**src/rtl/fp_pkg.sv**
```systemverilog
// Shared floating-point definitions for the adder pipeline
// (align, add/normalise, rounding stages).
//   EXP_W/FRAC_W/MANT_W : IEEE-754 single field widths, MANT_W includes G/R/S
//   fp_unpacked_t       : sign, effective exponent, significand with hidden bit, class flags
//   fp_unpack()         : splits a raw single into fp_unpacked_t
package fp_pkg;

    localparam int EXP_W  = 8;
    localparam int FRAC_W = 23;
    localparam int SIG_W  = FRAC_W + 1;
    localparam int MANT_W = 27;
    localparam logic [EXP_W-1:0] EXP_MAX = 8'hFF;

    typedef struct packed {
        logic              sign;
        logic [EXP_W-1:0]  exp;
        logic [SIG_W-1:0]  sig;
        logic              is_nan;
        logic              is_inf;
    } fp_unpacked_t;

    // Zeros and denormals get exponent 1 so they line up with the smallest normals.
    function automatic fp_unpacked_t fp_unpack(input logic [31:0] x);
        fp_unpacked_t u;
        logic hidden;
        hidden   = |x[30:23];
        u.sign   = x[31];
        u.exp    = hidden ? x[30:23] : 8'd1;
        u.sig    = {hidden, x[22:0]};
        u.is_nan = (x[30:23] == EXP_MAX) && (|x[22:0]);
        u.is_inf = (x[30:23] == EXP_MAX) && !(|x[22:0]);
        return u;
    endfunction

endpackage

```
**src/rtl/fp_rshift_sticky.sv**
```systemverilog
// Combinational right shifter with sticky collection.
//   val   : MANT_W-bit value to shift
//   shamt : shift amount, saturates at MANT_W
//   res   : shifted value; bit 0 is ORed with every bit shifted out
module fp_rshift_sticky
    import fp_pkg::*;
(
    input  logic [MANT_W-1:0] val,
    input  logic [EXP_W-1:0]  shamt,
    output logic [MANT_W-1:0] res
);

    logic [MANT_W-1:0] lost_mask;

    always_comb begin
        lost_mask = '0;
        res       = '0;
        if (shamt >= 8'(MANT_W)) begin
            // Everything falls off the end: only the sticky bit survives.
            res[0] = |val;
        end else begin
            lost_mask = ~({MANT_W{1'b1}} << shamt);
            res       = val >> shamt;
            res[0]    = res[0] | (|(val & lost_mask));
        end
    end

endmodule

```
**src/rtl/fp_align_stage.sv**
```systemverilog
// Two-stage operand alignment front end of the FP adder.
//   A, B, in_valid, in_ready      : operand pair handshake (in_ready forced low in reset)
//   out_valid, out_ready          : result handshake, outputs held while stalled
//   big_sign, eff_sub, exp_out    : sign of larger operand, sign difference, common exponent
//   mant_big, mant_small          : 27-bit significands, small one aligned with sticky
//   nan, inf, inf_sign            : special-value result flags
// Stage 1 holds unpacked/ordered fields, stage 2 holds the aligned outputs.
module fp_align_stage
    import fp_pkg::*;
(
    input  logic              clk,
    input  logic              rst,
    input  logic [31:0]       A,
    input  logic [31:0]       B,
    input  logic              in_valid,
    output logic              in_ready,
    output logic              out_valid,
    input  logic              out_ready,
    output logic              big_sign,
    output logic              eff_sub,
    output logic [EXP_W-1:0]  exp_out,
    output logic [MANT_W-1:0] mant_big,
    output logic [MANT_W-1:0] mant_small,
    output logic              nan,
    output logic              inf,
    output logic              inf_sign
);

    fp_unpacked_t ua, ub;
    logic             swap;
    logic             big_sign0, nan0, inf0, inf_sign0;
    logic [EXP_W-1:0] big_exp0, small_exp0;
    logic [SIG_W-1:0] big_sig0, small_sig0;

    always_comb begin
        ua   = fp_unpack(A);
        ub   = fp_unpack(B);
        // Magnitude order on raw {exp, frac}; ties keep A as the big operand.
        swap       = B[30:0] > A[30:0];
        big_sign0  = swap ? ub.sign : ua.sign;
        big_exp0   = swap ? ub.exp  : ua.exp;
        small_exp0 = swap ? ua.exp  : ub.exp;
        big_sig0   = swap ? ub.sig  : ua.sig;
        small_sig0 = swap ? ua.sig  : ub.sig;
        nan0       = ua.is_nan | ub.is_nan | (ua.is_inf & ub.is_inf & (ua.sign ^ ub.sign));
        inf0       = !nan0 & (ua.is_inf | ub.is_inf);
        inf_sign0  = ua.is_inf ? ua.sign : ub.sign;
    end

    // Handshake: a stage loads whenever it is empty or its successor drains.
    logic s1_valid, s2_valid, s1_adv, s2_adv;
    assign s2_adv    = !s2_valid | out_ready;
    assign s1_adv    = !s1_valid | s2_adv;
    assign in_ready  = rst & s1_adv;
    assign out_valid = s2_valid;

    logic             s1_big_sign, s1_eff_sub, s1_nan, s1_inf, s1_inf_sign;
    logic [EXP_W-1:0] s1_exp, s1_d;
    logic [SIG_W-1:0] s1_sig_big, s1_sig_small;

    always_ff @(posedge clk or negedge rst) begin
        if (!rst) begin
            s1_valid     <= 1'b0;
            s1_big_sign  <= 1'b0;
            s1_eff_sub   <= 1'b0;
            s1_nan       <= 1'b0;
            s1_inf       <= 1'b0;
            s1_inf_sign  <= 1'b0;
            s1_exp       <= '0;
            s1_d         <= '0;
            s1_sig_big   <= '0;
            s1_sig_small <= '0;
        end else if (s1_adv) begin
            s1_valid     <= in_valid;
            s1_big_sign  <= big_sign0;
            s1_eff_sub   <= A[31] ^ B[31];
            s1_nan       <= nan0;
            s1_inf       <= inf0;
            s1_inf_sign  <= inf_sign0;
            s1_exp       <= big_exp0;
            s1_d         <= big_exp0 - small_exp0;
            s1_sig_big   <= big_sig0;
            s1_sig_small <= small_sig0;
        end
    end

    logic [MANT_W-1:0] small_aligned;

    fp_rshift_sticky u_shift (
        .val   ({s1_sig_small, 3'b000}),
        .shamt (s1_d),
        .res   (small_aligned)
    );

    always_ff @(posedge clk or negedge rst) begin
        if (!rst) begin
            s2_valid   <= 1'b0;
            big_sign   <= 1'b0;
            eff_sub    <= 1'b0;
            exp_out    <= '0;
            mant_big   <= '0;
            mant_small <= '0;
            nan        <= 1'b0;
            inf        <= 1'b0;
            inf_sign   <= 1'b0;
        end else if (s2_adv) begin
            s2_valid   <= s1_valid;
            big_sign   <= s1_big_sign;
            eff_sub    <= s1_eff_sub;
            exp_out    <= s1_exp;
            mant_big   <= {s1_sig_big, 3'b000};
            mant_small <= small_aligned;
            nan        <= s1_nan;
            inf        <= s1_inf;
            inf_sign   <= s1_inf_sign;
        end
    end

endmodule

```
**config.mk**
```make
export PLATFORM = asap7
export DESIGN_NAME = fp_align_stage
export DESIGN_NICKNAME = d
export VERILOG_FILES = /design/src/rtl/fp_pkg.sv /design/src/rtl/fp_rshift_sticky.sv /design/src/rtl/fp_align_stage.sv
export SDC_FILE = /design/constraint.sdc
export NUM_CORES = 1
export LEC_CHECK = 0
export ABC_AREA = 1
export BUFFER_PORTS_ARGS = -buffer_cell BUFx4_ASAP7_75t_R
export CORE_ASPECT_RATIO = 1.1
export CORE_MARGIN = 1.2
export CORE_UTILIZATION = 64
export CORNER = TC
export DETAILED_ROUTE_END_ITERATION = 10
export PLACE_DENSITY = 0.86
export SETUP_SLACK_MARGIN = 15.0
export SLEW_MARGIN = 5
export SYNTH_ARGS = -nofsm -noshare
export SYNTH_HDL_FRONTEND = slang
export SYNTH_SLANG_ARGS = --single-unit
```
**constraint.sdc**
```tcl
# times in ps, capacitances in fF
create_clock -name clk -period 1044 [get_ports clk]
set_input_delay 156.6 -clock clk [delete_from_list [all_inputs] [get_ports clk]]
set_output_delay 156.6 -clock clk [all_outputs]
set_load 5 [all_outputs]
```
==> summary.txt, run 1 <==
CTS
  – Resized Gates After CTS: 0
  – CTS buffer count: 17
  – Clock Pin Slew Worst Setup and Hold Paths: 15 ps
  – Postcts setup bufs: 0
  – Sink Count: 135
  – Later-pin clock latency in the skew report: 86 ps
  – CTS Hold Bufs: 0
  – # H-tree levels: 4
  – Clock Path Buffers: 2
  – CTS tree: done
  – Root Driver: BUFx4

Run status
  – Status: finished clean

Place
  – Buffers on Ports: 133
  – GPL Wtd Cong: 0.580
  – DP HPWL: 2.40 mm

Route
  – Vias: 11277
  – Final WL: 3.11 mm
  – DR pass1 iterations: 4
  – M3 WL: 1.61 mm
  – Length of routed M4 wiring: 355 um
  – Via density: 7.17
  – Initial DRC Count: 229
  – Wl on M2: 1.05 mm
  – Routed WL per cell: 1.98 um
  – Drt drc: 0
  – Antenna viol nets, final: 0

STA
  – Worst slew margin: 23.2%
  – Hold Slack: 57.8 ps
  – Final setup vio count: 0
  – Final Hold Viols: 0
  – RSZ-0062 raised after global routing: false
  – Final Max Slew Viols: 0
  – Crit share post-route: 61.8%
  – Slew @ Worst Pin: 246 ps
  – FMAX: 1550 MHz
  – Min Tclk post-route: 646 ps
  – Clk_skew: 5.60 ps
  – Setup TNS: 0 ps

Synthesis
  – Post-synthesis adder-cell area fraction: 0%
  – Post-synth cell types: 38
  – Avg Synthesized Cell Area: 0.122 um^2
  – Ys Warns: 1
  – Register area share after synthesis: 34.5%
  – Register bit total from synthesis: 135
  – Main combinational cell family by area after synthesis: compound AO/OA/AOI/OAI gates
  – Post-synth top area cell: DFFASRHQNx1
  – Compound-Gate Fraction of Synth Area: 29.8%
  – Simple logic cell fraction of the synthesized area: 21.4%
  – Synth Instances: 1216
  – Main area contributors after synthesis: DFFASRHQNx1 35%, AO21x1 13%, NOR2x1 9.3%, OAI21x1 6.5%, INVx1 5.6%
  – Netlist Area Pre-Place: 148 um^2
  – XOR/XNOR Fraction of Synth Area: 5.02%
  – Synth top area share: 34.5%

Critical path
  – Endpoint type of the worst setup path: output port
  – CP Max Fanout: 63
  – Flop2flop setup slack: 487 ps
  – Startpoint types: primary input
  – Reg2Reg Depth: 10
  – Reg-to-reg endpoint: mant_small[0]
  – WP data arrival: 489 ps
  – Required time of the critical path: 887 ps
  – CP Class: in -> out
  – RR Startpoint: s1_d[0]

Cells and area
  – Filler instances: 1206
  – Area of the multi-input gates: 83.3 um^2
  – FF/Latch Area: 51.2 um^2
  – Synthesis-to-finish area growth: 16.1%
  – ANT cells: 0
  – Most frequent cells in the layout: 224 x AO21x1, 188 x INVx1, 158 x NOR2x1
  – Share of layout cells above drive strength 1: 19.6%
  – Final nets: 1511
  – Commonest non-fill, non-tap cell in the layout: AO21x1

Global routing
  – Overflow after GRT: 0
  – Largest net degree at the start of global routing: 109
  – Number of global-route vias before repair: 10309
  – Total GRT Usage: 12.2%
  – First-pass GRT wire length: 5.00 mm

Floorplanning
  – Die area: 310 um^2
  – Core area: 226 um^2
  – Initial Util: 65.6%
  – Chip height: 18.4 um
  – Io pins: 137
  – Row cnt: 58
  – Chip width: 16.9 um

Power and ir drop
  – VDD IR max: 1.42 mV
  – Power density cells: 3790 nW/um^2
  – Leakage: 115 nW

Min path
  – Hold EP: mant_small[18]
  – Hold path depth: 1
  – Hold wc startpoint: mant_small[18]
  – Worst Hold Class: reg -> reg

Run
  – Maxcap violations: 0
==> synthesized netlist by cell type <==
cell type      n
OR2x2          2
AOI21x1       32
DFFASRHQNx1  135
XNOR2x1        1
AND2x2        32
AOI22x1       19
AND5x1         8
TIEHIx1        1
AO32x1        12
XOR2x1         3
NAND2x2        5
AND4x1         8
NOR3x1         1
OR4x1          3
OA21x2        23
XNOR2x2       12
AO22x1         1
INVx3          1
OR3x1         19
OA211x2        3
AOI221x1       2
NOR2x1       158
TIELOx1        1
AO21x1       224
NOR2x2         3
AO221x1       12
OAI21x1       82
OR5x1          3
BUFx3          4
OAI22x1       12
BUFx6f         2
NAND2x1       83
AOI211x1       2
AND3x1        24
XOR2x2        30
BUFx2         63
INVx1        189
NAND3x1        1
==> stage by stage <==
stage	setup WS [ps]	std cells	cell area, um^2	power (mW)	utilization, %
finish	398	1572	172	0.651	76.2
global route	375	1572	172	0.672	76.2
CTS	399	1572	172	0.651	76.2
detailed placement	375	1540	167	0.498	73.8
global placement	383	1540	167	0.494	73.8
floorplan	534	1352	154	0.437	-
==> critical path: stages <==
cell and delay [ps]:
BUFx4 22, NOR2x1 19, AND2x2 25, BUFx3 70, INVx3 96, AND2x2 49
BUFx4 31
==> cell families after synthesis <==
family	after synthesis
other	2
DFF	135
and+or+nand+nor	350
AOI/OAI and AO/OA	424
buffers and inverters	259
xor gates and xnor gates	46
==> worst max-delay path by stage <==
stage	from	endpoint	slack (ps)	cells past startpoint
2_1_floorplan	B[26]	s1_d[5]	534	16
3_3_place_gp	A[27]	s1_d[5]	383	16
3_5_place_dp	A[27]	s1_d[5]	375	16
4_1_cts	s1_valid	in_ready	399	6
5_1_grt	s1_valid	in_ready	375	6
6_report	out_ready	in_ready	398	7
==> state kept, by name, summed over array words and instances, names as in the netlist <==
| name | flops |
|---|---|
| mant_small | 27 |
| mant_big | 24 |
| s1_sig_big | 24 |
| s1_sig_small | 24 |
| exp_out | 8 |
| s1_d | 8 |
| s1_exp | 8 |
| big_sign | 1 |
| eff_sub | 1 |
| inf | 1 |
| inf_sign | 1 |
| nan | 1 |
| out_valid | 1 |
| s1_big_sign | 1 |
| s1_eff_sub | 1 |
| s1_inf | 1 |
| s1_inf_sign | 1 |
| s1_nan | 1 |
| s1_valid | 1 |
==> power breakdown <==
group          switching (mW)  internal, mW
sequential             0.0334         0.164
clock                  0.0680        0.0863
combinational           0.168         0.131
==> layer usage <==
layer / track usage, % / vias up / part of all wire (%)
M1: - / 4322 / -
M2: 27.5 / 6091 / 34
M3: 25.5 / 766 / 52
M4: 3.55 / 98 / 11
M5: 2.87 / 0 / 2.8
M6: 0 / 0 / 0
M7: 0 / - / 0
==> final cells by class <==
class / instances / area share [%]
clock inverter: 11 / 0.746
clock buffer: 21 / 2.38
multi-input combinational: 820 / 48.4
tap: 116 / 1.97
timing repair buffer: 141 / 8.37
sequential: 135 / 29.7
tie: 138 / 3.51
inverter: 190 / 4.86
(Power assumes the default switching activity.)
==> run 2, diff against run 1 <==
--- a/config.mk
+++ b/config.mk
@@ -5,14 +5,14 @@
 export SDC_FILE = /design/constraint.sdc
 export NUM_CORES = 1
 export LEC_CHECK = 0
-export ABC_AREA = 1
+export ABC_AREA = 0
 export BUFFER_PORTS_ARGS = -buffer_cell BUFx4_ASAP7_75t_R
 export CORE_ASPECT_RATIO = 1.1
 export CORE_MARGIN = 1.2
-export CORE_UTILIZATION = 64
+export CORE_UTILIZATION = 54
 export CORNER = TC
 export DETAILED_ROUTE_END_ITERATION = 10
-export PLACE_DENSITY = 0.86
+export PLACE_DENSITY = 0.78
 export SETUP_SLACK_MARGIN = 15.0
 export SLEW_MARGIN = 5
 export SYNTH_ARGS = -nofsm -noshare
==> constraint.sdc (replaced) <==
# times in ps, capacitances in fF
create_clock -name clk -period 590 [get_ports clk]
set_input_delay 88.5 -clock clk [delete_from_list [all_inputs] [get_ports clk]]
set_output_delay 88.5 -clock clk [all_outputs]
set_load 5 [all_outputs]
==> run 2 against run 1 <==
  * Synthesized cell count shrank 11%
  * Power up 56%
  * Clock power increased by 81%
  * Register-to-register slack worse by 340 ps
  * Highest routed layer unchanged
  * First-iteration DRC count is 76% higher
  * Global-route usage decreased by 0.54 points
  * Worst hold slack worse by 45 ps
  * Non-clock buffer count grew 6
  * Count of clock-buffer cells in the layout shrank 4
==> summary.txt, run 2 <==
Place
  – GPL Wtd Cong: 0.622 (+7.2%)
  – DP HPWL: 2.51 mm (+4.8%)
  – Placed Cells incl. Taps: 1415 (-8.1%)
  – Buffers on Ports: 133 (unchanged)

Critical path
  – Top Family by Delay on Critical Path: simple AND/OR/NAND/NOR gates
  – Worst path depth: 11 (+4)
  – RR Startpoint: s1_d[0]
  – CP Max Fanout: 48 (-24%)
  – Reg-to-reg endpoint: mant_small[9]
  – Startpoint types: primary input
  – Flop2flop setup slack: 151 ps (-337 ps)
  – Worst path cell trace: BUFx4 -> XNOR2x2 -> AND4x1 -> AND4x1 -> AND4x2 -> NAND2x2 -> NAND2x1 -> BUFx10 -> NAND2x1 -> OA211x2 -> AOI21x1
  – WP data arrival: 506 ps (+17 ps)
  – CP Class: in -> reg
  – Worst setup path start: A[28]
  – Crit-path max cell delay: 61 ps (-35 ps)
  – Required time of the critical path: 647 ps (-240 ps)
  – CP max stage cell: NAND2x1
  – Reg2Reg Depth: 11 (+1)
  – Crit path buf inv count: 2 (-2)
  – Endpoint type of the worst setup path: register

Route
  – DR pass1 iterations: 4 (unchanged)
  – Antenna viol nets, final: 0 (unchanged)
  – Routed WL per cell: 2.31 um (+17%)
  – Initial DRC Count: 403 (+76%)
  – Drt drc: 0 (unchanged)
  – Final WL: 3.34 mm (+7.5%)
  – Vias: 11084 (-1.7%)
  – Via density: 7.66 (+6.8%)

Floorplanning
  – Die area: 340 um^2 (+9.6%)
  – Chip height: 19.2 um (+4.7%)
  – Row cnt: 61 (+5.2%)
  – Core area: 251 um^2 (+11%)
  – Initial Util: 55.4% (-10 points)
  – Io pins: 137 (unchanged)
  – Chip width: 17.7 um (+4.7%)

Synthesis
  – Most frequent cells after synthesis: 142 x AO21x1, 135 x DFFASRHQNx1, 130 x INVx1
  – Synth Instances: 1085 (-11%)
  – Register bit total from synthesis: 135 (unchanged)
  – Ys Warns: 1 (unchanged)
  – Post-synth top area cell: DFFASRHQNx1
  – Main area contributors after synthesis: DFFASRHQNx1 37%, AO21x1 8.9%, NAND2x1 6.0%, OA211x2 5.8%, OA21x2 5.1%
  – Avg Synthesized Cell Area: 0.128 um^2 (+5.1%)
  – Register area share after synthesis: 36.8% (+2.3 points)
  – Post-synth ARST share: 100% (unchanged)
  – Most used standard cell by instance count after synthesis: AO21x1
  – Synth top area share: 36.8% (+2.3 points)
  – Netlist Area Pre-Place: 139 um^2 (-6.2%)
  – Synth Flop Type: DFFASRHQNx1
  – Post-synth cell types: 41 (+7.9%)

STA
  – Final setup vio count: 0 (unchanged)
  – Final Hold Viols: 0 (unchanged)
  – Clk_skew: 6.62 ps (+1.02 ps)
  – Worst slew margin: 36.7% (+13 points)
  – FMAX: 2230 MHz
  – Min Tclk post-route: 449 ps
  – Slew @ Worst Pin: 203 ps (-43.2 ps)
  – Final Max Slew Viols: 0 (unchanged)
  – Setup TNS: 0 ps (unchanged)
  – RSZ-0062 raised after global routing: false
  – Crit share post-route: 76.1%

Cells and area
  – Commonest non-fill, non-tap cell in the layout: AO21x1
  – Final nets: 1380 (-8.7%)
  – ANT cells: 0 (unchanged)
  – Max FFs per register: 27 (unchanged)
  – Most frequent cells in the layout: 142 x AO21x1, 135 x DFFASRHQNx1, 135 x TIEHIx1
  – Finished Layout Cells: 1447 (-8.0%)
  – Share of layout cells above drive strength 1: 32.9% (+13 points)
  – Synthesis-to-finish area growth: 18.5%
  – Biggest register: mant_small

CTS
  – CTS tree: done
  – Resized Gates After CTS: 0 (unchanged)
  – Root Driver: BUFx4
  – # H-tree levels: 4 (unchanged)
  – CTS Hold Bufs: 0 (unchanged)
  – Sink Count: 135 (unchanged)
  – Clock Pin Slew Worst Setup and Hold Paths: 17 ps (+2 ps)
  – CTS buffer count: 17 (unchanged)
  – Clock Path Buffers: 2 (unchanged)
  – Postcts setup bufs: 0 (unchanged)
  – Later-pin clock latency in the skew report: 86 ps (about the same)

Global routing
  – Number of global-route vias before repair: 9433 (-8.5%)
  – Overflow after GRT: 0 (unchanged)
  – Total GRT Usage: 11.6% (-0.54 points)
  – First-pass GRT wire length: 5.14 mm (+2.9%)
  – Largest net degree at the start of global routing: 105 (-3.7%)

Power and ir drop
  – Leakage: 116 nW (+1.4%)
  – VDD IR max: 2.41 mV (+69%)
  – Power density cells: 6160 nW/um^2 (+63%)

Run status
  – Status: finished clean

Run
  – Maxcap violations: 0 (unchanged)

Min path
  – Worst Hold Class: in -> async
==> run 2: cell types whose count changed after synthesis, moves of 13 or more <==
| cell | delta |
|---|---|
| NOR2x1 | -121 |
| XOR2x2 | -27 |
| OR2x2 | +19 |
| AND3x1 | +27 |
| AO21x1 | -82 |
| NAND2x1 | +13 |
| AOI22x1 | -17 |
| OA21x2 | +46 |
| AND2x2 | +24 |
| INVx1 | -59 |
| AO22x1 | +16 |
| OAI21x1 | -76 |
| OA211x2 | +66 |
==> run 2: final cells by class <==
cell class | instances | area [um^2]
multi-input cells | 743 | 76.3
repair buffers | 147 | 15.2
flip-flops and latches | 135 | 51.2
clock buffers | 17 | 3.37
clock inverters | 15 | 3.40
inverters | 130 | 5.69
tie cells | 138 | 6.04
well taps | 122 | 3.56
fillers | 1349 | 86.1
==> run 2: worst max path at each step <==
| stage | end | slack (ps) |
|---|---|---|
| 3_5_place_dp | s1_d[7] | 68 |
| 3_3_place_gp | s1_sig_small[12] | 73 |
| 4_1_cts | s1_d[7] | 150 |
| 2_1_floorplan | s1_sig_big[20] | 139 |
| 5_1_grt | mant_small[9] | 134 |
| 6_report | s1_sig_small[19] | 141 |
==> run 2: kinds of logic (layout without fill, tap and decap cells) <==
group / count (synthesis) / after routing / share of synthesized area, %
other: 2 / 138 / 0.0630
buffers and inverters: 205 / 309 / 8.24
AND/OR/NAND/NOR: 319 / 319 / 20.8
XOR/XNOR: 27 / 27 / 3.17
adder cells (fa/ha/maj): 9 / 9 / 0.850
flip-flops: 135 / 135 / 36.8
AO/OA/AOI/OAI: 388 / 388 / 30.1
==> run 2: power by group <==
part           total (mW)  leakage [nW]  switching (mW)  internal (mW)
Combinational       0.418          85.5           0.222          0.196
Sequential          0.316          23.5          0.0411          0.275
Clock               0.279          7.39           0.142          0.137
Total                1.01           116           0.405          0.609
==> run 2: per-stage QoR <==
stage               hold slack [ps]  power, mW  cell area [um^2]  utilization [%]  setup WS [ps]
floorplan                      55.2      0.649               145                -            139
global placement               57.1      0.733               158             63.0           72.9
detailed placement             57.6      0.737               158             63.0           67.6
CTS                            13.6       1.01               165             65.7            150
global route                   14.3       1.04               165             65.7            134
finish                         13.1       1.01               165             65.7            141
==> run 2: routing by layer <==
metal  GRT usage, %  routed length, um
M4             3.04                411
M2             28.2               1220
M5             2.56                 92
M7                0                  0
M3             23.2               1620
M6                0                  0
